`src/rtl/hazard_controller.sv`:
```
// Pipeline hazard controller: operand forwarding, load-use stalls, branch flushes,
// data-memory wait freezes with a timeout FSM, and a saturating stall-cycle counter.
module hazard_controller #(
  parameter int MEM_TIMEOUT = 64
) (
  input  logic        clk,
  input  logic        reset,
  input  logic [4:0]  id_rs1,
  input  logic [4:0]  id_rs2,
  input  logic [4:0]  ex_rs1,
  input  logic [4:0]  ex_rs2,
  input  logic [4:0]  ex_rd,
  input  logic [1:0]  ex_result_src,
  input  logic        ex_pc_src,
  input  logic [4:0]  mem_rd,
  input  logic        mem_reg_write,
  input  logic [4:0]  wb_rd,
  input  logic        wb_reg_write,
  input  logic        mem_req,
  input  logic        mem_ack,
  output logic [1:0]  ex_op1_forward,
  output logic [1:0]  ex_op2_forward,
  output logic        if_stall,
  output logic        id_stall,
  output logic        ex_stall,
  output logic        mem_stall,
  output logic        id_clear,
  output logic        ex_clear,
  output logic        wb_clear,
  output logic        mem_fault,
  output logic [31:0] stall_count
);

  typedef enum logic [1:0] {
    RUN   = 2'd0,
    WAIT  = 2'd1,
    FAULT = 2'd2
  } state_t;

  localparam logic [15:0] WCNT_LAST = 16'(MEM_TIMEOUT - 1);

  state_t      state_q, state_d;
  logic [15:0] wcnt_q, wcnt_d;
  logic [31:0] stall_count_q, stall_count_d;

  logic mw, lu, fl;

  assign mw = mem_req & ~mem_ack;
  assign lu = (ex_result_src == 2'b01) && (ex_rd != 5'd0) &&
              ((ex_rd == id_rs1) || (ex_rd == id_rs2));
  assign fl = ex_pc_src;

  function automatic logic [1:0] fwd_sel(input logic [4:0] rs);
    if (mem_reg_write && (mem_rd != 5'd0) && (mem_rd == rs))
      return 2'b10;
    else if (wb_reg_write && (wb_rd != 5'd0) && (wb_rd == rs))
      return 2'b01;
    else
      return 2'b00;
  endfunction

  // Priority: reset > fault freeze > memory wait > flush > load-use
  always_comb begin
    ex_op1_forward = fwd_sel(ex_rs1);
    ex_op2_forward = fwd_sel(ex_rs2);
    if_stall       = 1'b0;
    id_stall       = 1'b0;
    ex_stall       = 1'b0;
    mem_stall      = 1'b0;
    id_clear       = 1'b0;
    ex_clear       = 1'b0;
    wb_clear       = 1'b0;
    if (reset) begin
      ex_op1_forward = 2'b00;
      ex_op2_forward = 2'b00;
      id_clear       = 1'b1;
      ex_clear       = 1'b1;
      wb_clear       = 1'b1;
    end else if ((state_q == FAULT) || mw) begin
      if_stall  = 1'b1;
      id_stall  = 1'b1;
      ex_stall  = 1'b1;
      mem_stall = 1'b1;
      wb_clear  = 1'b1;
    end else if (fl) begin
      id_clear = 1'b1;
      ex_clear = 1'b1;
    end else if (lu) begin
      if_stall = 1'b1;
      id_stall = 1'b1;
      ex_clear = 1'b1;
    end
  end

  // An ack in the final allowed wait cycle wins over the timeout
  always_comb begin
    state_d = state_q;
    wcnt_d  = wcnt_q;
    case (state_q)
      RUN: begin
        if (mw) begin
          state_d = WAIT;
          wcnt_d  = 16'd1;
        end
      end
      WAIT: begin
        if (mem_ack) begin
          state_d = RUN;
          wcnt_d  = 16'd0;
        end else if (wcnt_q == WCNT_LAST) begin
          state_d = FAULT;
        end else begin
          wcnt_d = wcnt_q + 16'd1;
        end
      end
      FAULT: state_d = FAULT;
      default: begin
        state_d = RUN;
        wcnt_d  = 16'd0;
      end
    endcase
  end

  always_comb begin
    stall_count_d = stall_count_q;
    if (if_stall && (stall_count_q != 32'hFFFF_FFFF))
      stall_count_d = stall_count_q + 32'd1;
  end

  always_ff @(posedge clk) begin
    if (reset) begin
      state_q       <= RUN;
      wcnt_q        <= 16'd0;
      stall_count_q <= 32'd0;
    end else begin
      state_q       <= state_d;
      wcnt_q        <= wcnt_d;
      stall_count_q <= stall_count_d;
    end
  end

  assign mem_fault   = (state_q == FAULT);
  assign stall_count = stall_count_q;

endmodule

```
`config.mk`:
```
export PLATFORM = asap7
export DESIGN_NAME = hazard_controller
export DESIGN_NICKNAME = d
export VERILOG_FILES = /design/src/rtl/hazard_controller.sv
export SDC_FILE = /design/constraint.sdc
export NUM_CORES = 1
export LEC_CHECK = 0
export BUFFER_PORTS_ARGS = -buffer_cell BUFx2_ASAP7_75t_R
export CORE_MARGIN = 0.5
export CORE_UTILIZATION = 44
export CORNER = TC
export DETAILED_ROUTE_END_ITERATION = 12
export MAX_ROUTING_LAYER = M5
export PLACE_DENSITY_LB_ADDON = 0.25
export SYNTH_ARGS = -nofsm -noshare
export SYNTH_HDL_FRONTEND = slang
export SYNTH_SLANG_ARGS = --single-unit
```
`constraint.sdc`:
```
# times in ps, capacitances in fF
create_clock -name clk -period 400 [get_ports clk]
set_input_delay 20 -clock clk [delete_from_list [all_inputs] [get_ports clk]]
set_output_delay 20 -clock clk [all_outputs]
set_load 5 [all_outputs]
```
# Yosys cells after proc, flatten, opt, wreduce, memory -nomap -nowiden
# Cells that the tools add are included.
[classes]
n_mul = 0
muxes = 27
div_mod_pow = 0
bitwise_logic = 3
n_eq_ne = 14
n_reduce_logical = 17
shifts = 0
magnitude_cmp = 0
n_addsub = 2
[op_table]
columns = ["operator", "count"]
rows = [
  ["$mux 16", 3],
  ["$pmux 16 s3", 1],
  ["$add 32x1->32 const B", 1],
  ["$ne 32x32->1 const B", 1],
  ["$eq 5x5->1", 6],
  ["$add 16x1->16 const B", 1],
  ["$eq 16x6->1 const B", 1],
  ["$mux 1", 15],
  ["$reduce_bool 5->1", 3],
  ["$mux 2", 7],
  ["$logic_and 1x1->1", 9],
  ["$ne 3x3->1 const B", 2],
  ["$pmux 2 s3", 1],
  ["$eq 2x1->1 const B", 2],
  ["$reduce_and 3->1", 1],
  ["$eq 2x2->1 const B", 1],
  ["$logic_not 2->1", 1],
  ["$logic_or 1x1->1", 2],
  ["$ne 2x2->1 const B", 1],
  ["$not 1->1", 2],
  ["$reduce_and 2->1", 1],
  ["$and 1x1->1", 1],
]
[word_totals]
mem_bits_ro = 0
ram_bits = 0
latchBits = 0
ff_bits = 50
n_memories = 0

# Longest topological paths before layout
# Gate-level depths: netlist of run 1.
[depth]
ltp_word = 8
depth_mapped = 8
ltp_nobuf = 7

# Least setup slack after synthesis of run 1
# No wires, ideal clock.
[synth_path]
path_kind = "flip-flop to flip-flop"
from = "register stall_count_q[1] (netlist: stall_count[1])"
to = "register stall_count_q[21] (netlist: stall_count[21])"
setup_slack_ps = 52.1
required_ps = 382.0
path_stages_with_launch = 9
setup_ps = 18.0
arrival_ps = 329.9
period_less_slack_ps = 347.9
cell_sequence = "DFFHQNx1 > OR4x1 > OR5x1 > NOR2x1 > AND4x1 > BUFx3 > BUFx6f > OA31x2 > OA21x2"
[synth_via]
elab_chain_cells = 2
word_cells_on_any_way = 3
cone_classes = "1 x add/sub; 1 x eq/ne; 1 x reduce/logical"
[synth_lines]
columns = ["element", "line_no", "rtl"]
rows = [
  ["from (decl)", "44", "logic [31:0] stall_count_q, stall_count_d;"],
  ["from (signal assigned)", "138", "stall_count_q <= stall_count_d;"],
  ["parallel branches: the longest is 2 deep, another holds $add 32x1->32", "n/a", ""],
]
# Several ways; the timed one is not identified.
# A chain may end at the register's enable or synchronous reset.

# Final worst setup path of run 1
[layout_path]
from = "register stall_count_q[0] (netlist: stall_count[0])"
to = "register stall_count_q[11] (netlist: stall_count[11])"
# Same word-level chain as after synthesis.

==> impl_metrics.csv, run 1 <==
group,metric,value,unit
worst_hold_path,hold-path-endpoint,"state_q[0]",
pwr,powerDensity,5010,nW/µm²
clock_tree,numCtsBuffers,5,
grt,overflow,0,
worst_setup_path,r2r-end,"stall_count[11]",
outcome,status,"finished, final reports clean",
synthesis,synth_comb_area_leader,"simple AND/OR/NAND/NOR gates",
synthesis,synth_cell_types,29,
worst_setup_path,crit_top_cell,"OR5x1",
detailed_routing,wl_m3,485,µm
synthesis,synth_seq_cells,50,
job,drv_cap,0,
synthesis,synthesis.area,50.3,µm²
sta,slew_viol_final,0,
sta,period_minus_slack,370,ps
place,routabilityCongestion,0.602,
grt,grt_max_degree,36,
sta,worst_slew_pin_slew,77.9,ps
final_layout,fillers,575,
worst_setup_path,rr_worst_depth,7,
clock_tree,cts_tree,"done",
grt,grt_first_pass_wirelength,1660,µm
final_layout,fin_cells,559,
sta,finClkSkew,4.14,ps
final_layout,area_delta_synth_final,17.2,%
grt,grtUsageTotal,11.9,%
worst_setup_path,cp-start-kind,"flop",
clock_tree,clock_latency,60,ps
clock_tree,hold_buffers,1,
worst_setup_path,worstPathArrival,419,ps
worst_setup_path,r2r_start,"stall_count[0]",
synthesis,synth_seq_area_share,29.0,%
sta,timing.setup.tns,0,ps
place,dp_hpwl,761,µm
worst_setup_path,worstPathRequired,449,ps
floorplan,die_h,11.7,µm
worst_setup_path,crit_path_end_kind,"flop",
worst_setup_path,critical_path.max_stage_delay,70,ps
final_layout,layout-drive-gt1-share,39.5,%
worst_setup_path,crit_fanout,15,
detailed_routing,drt-initial-drc-count,116,
worst_setup_path,worstPathCellList,"OR4x1 -> OR5x1 -> NOR2x1 -> AND4x1 -> BUFx6f -> OR5x1 -> AND3x1",
sta,max-slew-margin-rel,75.7,%
detailed_routing,vias_per_cell,7.04,
final_layout,fin_nets,524,
clock_tree,cts_buffer_depth,2,
sta,period_share,92.5,%
worst_setup_path,worst-setup-path-type,"reg2reg",
worst_hold_path,min_path_type,"in2reg",
floorplan,dieWidth,11.7,µm
synthesis,async_flop_share,0,%
synthesis,syn_nets,443,
sta,rsz0062_at_grt,"no",
clock_tree,cts_resized,0,
detailed_routing,wl_per_cell,1.83,µm
sta,setup_viol,0,
worst_setup_path,crit_slowest_cell,"DFFHQNx1",
clock_tree,cts_sinks,50,
place,portBuffers,87,
detailed_routing,drt-pass1-iter-count,4,
synthesis,ys_warn_count,1,
floorplan,die_area,137,µm²
worst_setup_path,reg2reg_slack,30,ps
synthesis,synth_xor_area_share,10.8,%
floorplan,rows,39,
detailed_routing,ant_nets,0,
clock_tree,path_clk_slew,29,ps
detailed_routing,wl_m4,95,µm
floorplan,initial_core_util,44.9,%
synthesis,netlist_instances,399,
detailed_routing,dr_total_vias,3936,
synthesis,yosys.area_share.adder,0,%
detailed_routing,wl_m2,404,µm
clock_tree,postCtsSetupBuffers,0,
sta,fmaxAchievable,2.70,GHz
place,placed_cells,550,
worst_hold_path,worstHoldStart,"reset",
pwr,irDropWorstVdd,1.71,mV
clock_tree,cts_root_buffer,"BUFx4",
floorplan,core_area,112,µm²
detailed_routing,post-route-drc-count,0,
sta,finalHoldViolCount,0,
pwr,leakage,52.6,nW
synthesis,synth_ff_type,"DFFHQNx1",
synthesis,synth-simple-area-share,32.5,%
synthesis,syn_area_per_cell,0.126,µm²
detailed_routing,wl,1020,µm
floorplan,num_io_pins,88,
clock_tree,h-tree-depth,2,
grt,grt_pass1_vias,3695,
synthesis,synth-compound-area-share,19.1,%
worst_hold_path,worstHoldPathCells,3,
final_layout,insertedDiodeCount,0,
final_layout,final_util,52.7,%
sta,timing.hold.ws,9.34,ps
power by group:
| part | leakage, nW | switching (mW) | internal (mW) | total, mW |
|---|---|---|---|---|
| logic | 40.2 | 0.0213 | 0.0234 | 0.0448 |
| registers | 10.9 | 0.00113 | 0.148 | 0.149 |
| clock network | 1.46 | 0.0505 | 0.0511 | 0.102 |
layout by cell type, fill, tap and decap left out, types with 15 or more instances in the layout:
master,instances
NOR2x1,27
AO21x1,20
AND4x1,15
DFFHQNx1,50
XOR2x2,23
AND3x1,27
OR5x1,16
OR4x1,20
OR3x1,30
BUFx2,89
INVx1,51
metrics by stage:
stage	total power, mW	area, µm²	setup WS (ps)
final	0.295	59.0	30.1
after global placement	0.200	57.8	41.6
after detailed placement	0.200	57.8	37.3
after global routing	0.302	59.0	21.8
after floorplan	0.186	50.3	52.1
after CTS	0.296	59.0	38.0
synth_stat cells (8+ instances only):
cell	count	area (µm²)
AND3x1	27	2.36
OR4x1	20	2.04
XNOR2x2	11	1.76
AO21x1	20	1.75
AND5x1	9	1.05
BUFx2	20	1.46
INVx1	51	2.23
OR5x1	16	1.87
OAI21x1	10	1.17
DFFHQNx1	50	14.6
XOR2x2	23	3.69
NOR2x1	27	2.36
AND4x1	15	1.53
AND2x2	8	0.700
OA211x2	8	0.933
OR2x2	12	1.05
AO31x2	13	3.03
OR3x1	30	2.62
metal layers:
metal / share of wire, % / GRT usage [%]
M4: 9.3 / 2.56
M5: 3.7 / 2.28
M2: 39 / 21.2
M7: 0 / -
M3: 47 / 18.4
M6: 0 / -
layout make-up:
type / instances / area (µm²) / share of cell area [%]
multi-input cells: 274 / 31.4 / 53.2
flip-flops and latches: 50 / 14.6 / 24.7
repair buffers: 98 / 7.41 / 12.6
well taps: 78 / 2.27 / 3.86
inverters: 51 / 2.23 / 3.78
clock buffers: 7 / 1.02 / 1.73
clock inverters: 1 / 0.0729 / 0.124
cell families after synthesis:
| logic type | Yosys count |
|---|---|
| compound gates | 69 |
| xor+xnor | 34 |
| buf+inv | 75 |
| flops | 50 |
| simple gates | 171 |
registers in the layout (all words and copies together) (netlist names):
name         count
wcnt_q          16
state_q          2
stall_count     32
worst max path at each step:
stage / endpoint / from
2_1_floorplan: stall_count[21] / stall_count[1]
3_3_place_gp: stall_count[11] / stall_count[0]
3_5_place_dp: stall_count[11] / stall_count[0]
4_1_cts: stall_count[11] / stall_count[0]
5_1_grt: stall_count[11] / stall_count[0]
6_report: stall_count[11] / stall_count[0]
critical path: cells and delay by family (launching register included):
family / cells / cell delay, ps
buffers and inverters: 1 / 29
flip-flops: 1 / 70
AND/OR/NAND/NOR: 6 / 252
No activity file was read; power rests on OpenSTA's default activity.
==> run 2, diff against run 1 <==
Settings changed: CORE_ASPECT_RATIO set to 1.75, RECOVER_POWER set to 50.
==> run 2 against run 1 <==
Net effect:
- register-to-register slack is essentially flat
- design area grew 0.30%
- fmax shrank 1.4%
- final cell count grew 4.5%
- power shrank 8.6%
- highest routed layer unchanged
==> impl_metrics.csv, run 2 (same netlist as run 1, synthesis figures left out) <==
group,metric,value,unit
outcome,status,"finished, final reports clean",
worst_setup_path,worstPathCellList,"AND2x2 -> AO21x1 -> AOI22x1 -> INVx1 -> BUFx3 -> BUFx2",
grt,grtUsageTotal,12.9,%
detailed_routing,ant_nets,0,
worst_setup_path,r2r-end,"stall_count[11]",
sta,setup_viol,0,
sta,period_share,93.8,%
detailed_routing,vias_per_cell,6.79,
floorplan,die_area,138,µm²
sta,period_minus_slack,375,ps
grt,grtUsagem3,23.1,%
worst_setup_path,path_delay_family,"buffers and inverters",
final_layout,layout_common_cells,"91 x BUFx2, 51 x INVx1, 50 x DFFHQNx1",
grt,m4_usage,2.05,%
grt,grt_max_degree,36,
clock_tree,cts_root_buffer,"BUFx4",
sta,worst_slew_pin_slew,127,ps
sta,finalHoldViolCount,0,
sta,timing.setup.tns,0,ps
floorplan,core_area,112,µm²
detailed_routing,dr_total_vias,3968,
place,dp_hpwl,821,µm
floorplan,rows,52,
grt,grt.busiest_layer,"M3",
sta,slew_viol_final,0,
clock_tree,hold_buffers,0,
sta,rsz0062_at_grt,"no",
worst_setup_path,path_depth,6,
worst_setup_path,worst-setup-path-type,"reg2out",
place,pre_cts_ws,35.6,ps
worst_setup_path,cp-start-kind,"flop",
worst_setup_path,endpoint,"if_stall",
worst_setup_path,crit_fanout,35,
clock_tree,numCtsBuffers,5,
grt,grt_pass1_vias,3923,
floorplan,dieWidth,9.08,µm
final_layout,area_delta_synth_final,17.6,%
sta,fmaxAchievable,2.66,GHz
clock_tree,path_clk_slew,27,ps
sta,finClkSkew,5.23,ps
pwr,irDropWorstVdd,2.06,mV
worst_setup_path,crit_slowest_cell,"DFFHQNx1",
worst_setup_path,r2r_start,"stall_count[0]",
clock_tree,cts_sinks,50,
worst_setup_path,startpoint,"state_q[0]",
grt,m2_usage,18.9,%
clock_tree,cts_tree,"done",
job,drv_cap,0,
worst_setup_path,critical_path.max_stage_delay,80,ps
final_layout,layout-drive-gt1-share,39.4,%
worst_setup_path,rr_worst_depth,7,
place,routabilityCongestion,0.588,
place,portBuffers,87,
worst_setup_path,cp_num_buf_inv,3,
pwr,leakage,51.4,nW
floorplan,num_io_pins,88,
floorplan,initial_core_util,44.8,%
floorplan,die_h,15.1,µm
final_layout,fin_nets,523,
clock_tree,cts_buffer_depth,2,
detailed_routing,wl_per_cell,1.85,µm
detailed_routing,drt-initial-drc-count,40,
clock_tree,postCtsSetupBuffers,0,
clock_tree,h-tree-depth,2,
detailed_routing,post-route-drc-count,0,
worst_setup_path,reg2reg_slack,31,ps
sta,postLayoutSetupSlackWorst,24.7,ps
final_layout,insertedDiodeCount,0,
clock_tree,clock_latency,60,ps
worst_hold_path,min_path_type,"in2reg",
detailed_routing,wl,1080,µm
worst_setup_path,worstPathArrival,355,ps
final_layout,largest_reg_flops,32,
grt,overflow,0,
worst_setup_path,crit_path_end_kind,"output pin",
grt,grt_first_pass_wirelength,1750,µm
clock_tree,cts_resized,0,
sta,max-slew-margin-rel,60.2,%
pwr,powerDensity,4560,nW/µm²
worst_setup_path,worstPathRequired,380,ps
detailed_routing,drt-pass1-iter-count,3,
final_layout,mostFrequentLayoutCell,"BUFx2",
==> run 2: cell count changes in the layout (fill, tap and decap cells not counted), sizes merged <==
cell / change
BUF: -1
==> run 2: layout make-up <==
| class | count | area [µm²] |
|---|---|---|
| tap | 104 | 3.03 |
| timing repair buffer | 97 | 7.19 |
| sequential | 50 | 14.6 |
| inverter | 51 | 2.23 |
| fill | 651 | 53.0 |
| clock inverter | 1 | 0.0729 |
| clock buffer | 7 | 0.656 |
| multi-input combinational | 274 | 31.4 |
==> run 2: stage by stage <==
stage	cell area (µm²)	power, mW	util (%)	hold slack (ps)	std cells
floorplan	50.3	0.186	-	42.5	399
finish	59.2	0.270	52.7	1.35	584
detailed placement	58.5	0.200	52.1	57.9	576
global placement	58.5	0.200	52.1	57.3	576
CTS	59.2	0.271	52.8	0.594	584
global route	59.2	0.278	52.7	2.40	584
==> run 2: worst min-delay path by stage <==
| stage | slack [ps] | start | cells after the start | end |
|---|---|---|---|---|
| 6_report | 1 | mem_req | 4 | state_q[0] |
| 3_3_place_gp | 57 | stall_count[31] | 1 | stall_count[31] |
| 4_1_cts | 0.6 | mem_req | 4 | state_q[0] |
| 3_5_place_dp | 58 | stall_count[31] | 1 | stall_count[31] |
| 5_1_grt | 2 | mem_req | 4 | state_q[0] |
| 2_1_floorplan | 43 | mem_req | 3 | state_q[0] |
==> run 2: routing by layer <==
metal | share of wire [%] | wire (µm) | up-vias
M1 | - | - | 1585
M2 | 33 | 352 | 2137
M3 | 55 | 597 | 188
M4 | 7.1 | 77 | 58
M5 | 4.9 | 53 | 0
M6 | 0 | 0 | 0
M7 | 0 | 0 | -
==> run 2: where the power goes <==
| part | switching (mW) | internal (mW) | total (mW) |
|---|---|---|---|
| sequential | 0.00113 | 0.148 | 0.149 |
| clock | 0.0475 | 0.0288 | 0.0762 |
| combinational | 0.0214 | 0.0231 | 0.0446 |
| total | 0.0700 | 0.200 | 0.270 |
==> run 2: worst reg2reg max path, stage delays in order, from the launching register on <==
cell      delay, ps
DFFHQNx1         70
OR4x1            61
OR5x1            70
NOR2x1           20
AND4x1           32
BUFx3            38
OR5x1            40
AND3x1           26
==> run 3, diff against run 2 <==
==> constraint.sdc (replaced) <==
# times in ps, capacitances in fF
create_clock -name clk -period 400 [get_ports clk]
set_input_delay 60 -clock clk [delete_from_list [all_inputs] [get_ports clk]]
set_output_delay 60 -clock clk [all_outputs]
set_load 5 [all_outputs]
==> run 3 against run 2 <==
Net effect:
- register-to-register slack worse by 2 ps
- setup slack worse by 7.4 ps
- power up 5.0%
- largest cell class unchanged
- global-route usage about the same
- combinational power up 0.9%
- utilization up 0.30 points
- non-clock buffer count up 2
- fmax down 1.9%
- sequential cell count unchanged
==> impl_metrics.csv, run 3 (same netlist as run 1, synthesis figures left out) <==
group,metric,value,unit
outcome,status,"finished, final reports clean",
worst_setup_path,path_delay_family,"buffers and inverters",
place,placed_cells,578,
detailed_routing,wl_per_cell,1.88,µm
sta,timing.hold.ws,40.5,ps
worst_setup_path,cp-start-kind,"flop",
final_layout,area_delta_synth_final,18.3,%
worst_setup_path,crit_fanout,14,
floorplan,rows,52,
worst_setup_path,cp_num_buf_inv,3,
clock_tree,cts_buffer_depth,2,
floorplan,dieWidth,9.08,µm
final_layout,fin_cells,586,
detailed_routing,post-route-drc-count,0,
worst_setup_path,worst-setup-path-type,"reg2out",
worst_setup_path,critical_path.max_stage_delay,81,ps
sta,max-slew-margin-rel,74.8,%
job,drv_cap,0,
floorplan,die_h,15.1,µm
worst_hold_path,worstHoldPathCells,4,
sta,finalHoldViolCount,0,
clock_tree,hold_buffers,0,
worst_hold_path,worstHoldStart,"mem_req",
final_layout,fillers,650,
sta,timing.setup.tns,0,ps
sta,fmaxAchievable,2.61,GHz
sta,finClkSkew,5.55,ps
worst_setup_path,worstPathArrival,323,ps
worst_setup_path,crit_slowest_cell,"DFFHQNx1",
clock_tree,clock_latency,61,ps
worst_setup_path,rr_worst_depth,7,
final_layout,fin_area,59.5,µm²
clock_tree,cts_tree,"done",
floorplan,num_io_pins,88,
detailed_routing,ant_nets,0,
final_layout,largest_reg_flops,32,
grt,grt_pass1_vias,4029,
clock_tree,cts_root_buffer,"BUFx4",
detailed_routing,wl,1100,µm
place,routabilityCongestion,0.596,
final_layout,fin_nets,525,
grt,grtUsageTotal,12.9,%
floorplan,initial_core_util,44.8,%
worst_setup_path,reg2reg_slack,29,ps
pwr,leakage,51.9,nW
pwr,irDropWorstVdd,1.66,mV
detailed_routing,dr_total_vias,4043,
worst_setup_path,r2r-end,"stall_count[11]",
worst_setup_path,crit_path_end_kind,"output pin",
sta,period_minus_slack,383,ps
sta,period_share,95.7,%
grt,grt_max_degree,24,
sta,slew_viol_final,0,
clock_tree,cts_resized,0,
place,placed_cell_area,58.6,µm²
final_layout,insertedDiodeCount,0,
detailed_routing,vias_per_cell,6.90,
final_layout,layout-drive-gt1-share,39.6,%
grt,grt_first_pass_wirelength,1760,µm
pwr,totalPowerFinal,283,µW
sta,rsz0062_at_grt,"no",
worst_hold_path,min_path_type,"in2reg",
floorplan,die_area,138,µm²
worst_setup_path,r2r_start,"stall_count[0]",
sta,setup_viol,0,
sta,worst_slew_pin_slew,80.7,ps
place,portBuffers,87,
clock_tree,h-tree-depth,2,
clock_tree,numCtsBuffers,5,
floorplan,core_area,112,µm²
final_layout,mostFrequentLayoutCell,"BUFx2",
worst_setup_path,worstPathCellList,"AND2x2 -> AO21x1 -> AOI22x1 -> INVx1 -> BUFx3 -> BUFx2",
grt,overflow,0,
clock_tree,path_clk_slew,28,ps
worst_hold_path,hold-path-endpoint,"state_q[0]",
clock_tree,postCtsSetupBuffers,0,
detailed_routing,drt-pass1-iter-count,4,
pwr,powerDensity,4760,nW/µm²
final_layout,layout_common_cells,"91 x BUFx2, 51 x INVx1, 50 x DFFHQNx1",
place,dp_hpwl,843,µm
detailed_routing,drt-initial-drc-count,51,
clock_tree,cts_sinks,50,
worst_setup_path,worstPathRequired,340,ps
==> run 3: cell type report <==
cell class / instances / area (µm²) / share of cell area (%)
multi-input combinational: 274 / 31.4 / 52.8
sequential: 50 / 14.6 / 24.5
timing repair buffer: 99 / 7.35 / 12.3
tap: 104 / 3.03 / 5.10
inverter: 51 / 2.23 / 3.75
clock buffer: 8 / 0.904 / 1.52
==> run 3: worst max path at each step <==
| stage | start | end | slack, ps | cells past startpoint |
|---|---|---|---|---|
| floorplan | id_rs2[4] | if_stall | 49 | 7 |
| global placement | stall_count[0] | stall_count[11] | 41 | 7 |
| detailed placement | stall_count[0] | stall_count[11] | 36 | 7 |
| CTS | state_q[0] | if_stall | 17 | 6 |
| global route | state_q[0] | if_stall | 7 | 6 |
| finish | state_q[0] | id_stall | 17 | 6 |
==> run 3: per-stage QoR <==
stage / util [%] / worst slack, ps
2_1_floorplan: - / 48.9
3_3_place_gp: 52.3 / 41.0
3_5_place_dp: 52.3 / 36.4
4_1_cts: 53.1 / 16.9
5_1_grt: 53.0 / 6.80
6_report: 53.0 / 17.3
==> run 3: tightest hold or removal path, stage by stage <==
cell and delay (ps):
BUFx2 18, NAND2x1 14, OAI21x1 8, AND3x1 16
==> run 3: where the power goes <==
group | switching [mW] | leakage, nW | internal, mW
registers | 0.00113 | 10.9 | 0.148
clock network | 0.0491 | 1.11 | 0.0402
logic | 0.0215 | 39.9 | 0.0235
total | 0.0717 | 51.9 | 0.212
==> run 3: metal layers <==
layer | vias up | global-route usage (%) | wire [µm]
M1 | 1589 | - | -
M2 | 2149 | 18.4 | 348
M3 | 239 | 23.4 | 605
M4 | 66 | 1.89 | 85
M5 | 0 | 3.66 | 60
M6 | 0 | - | 0
M7 | - | - | 0
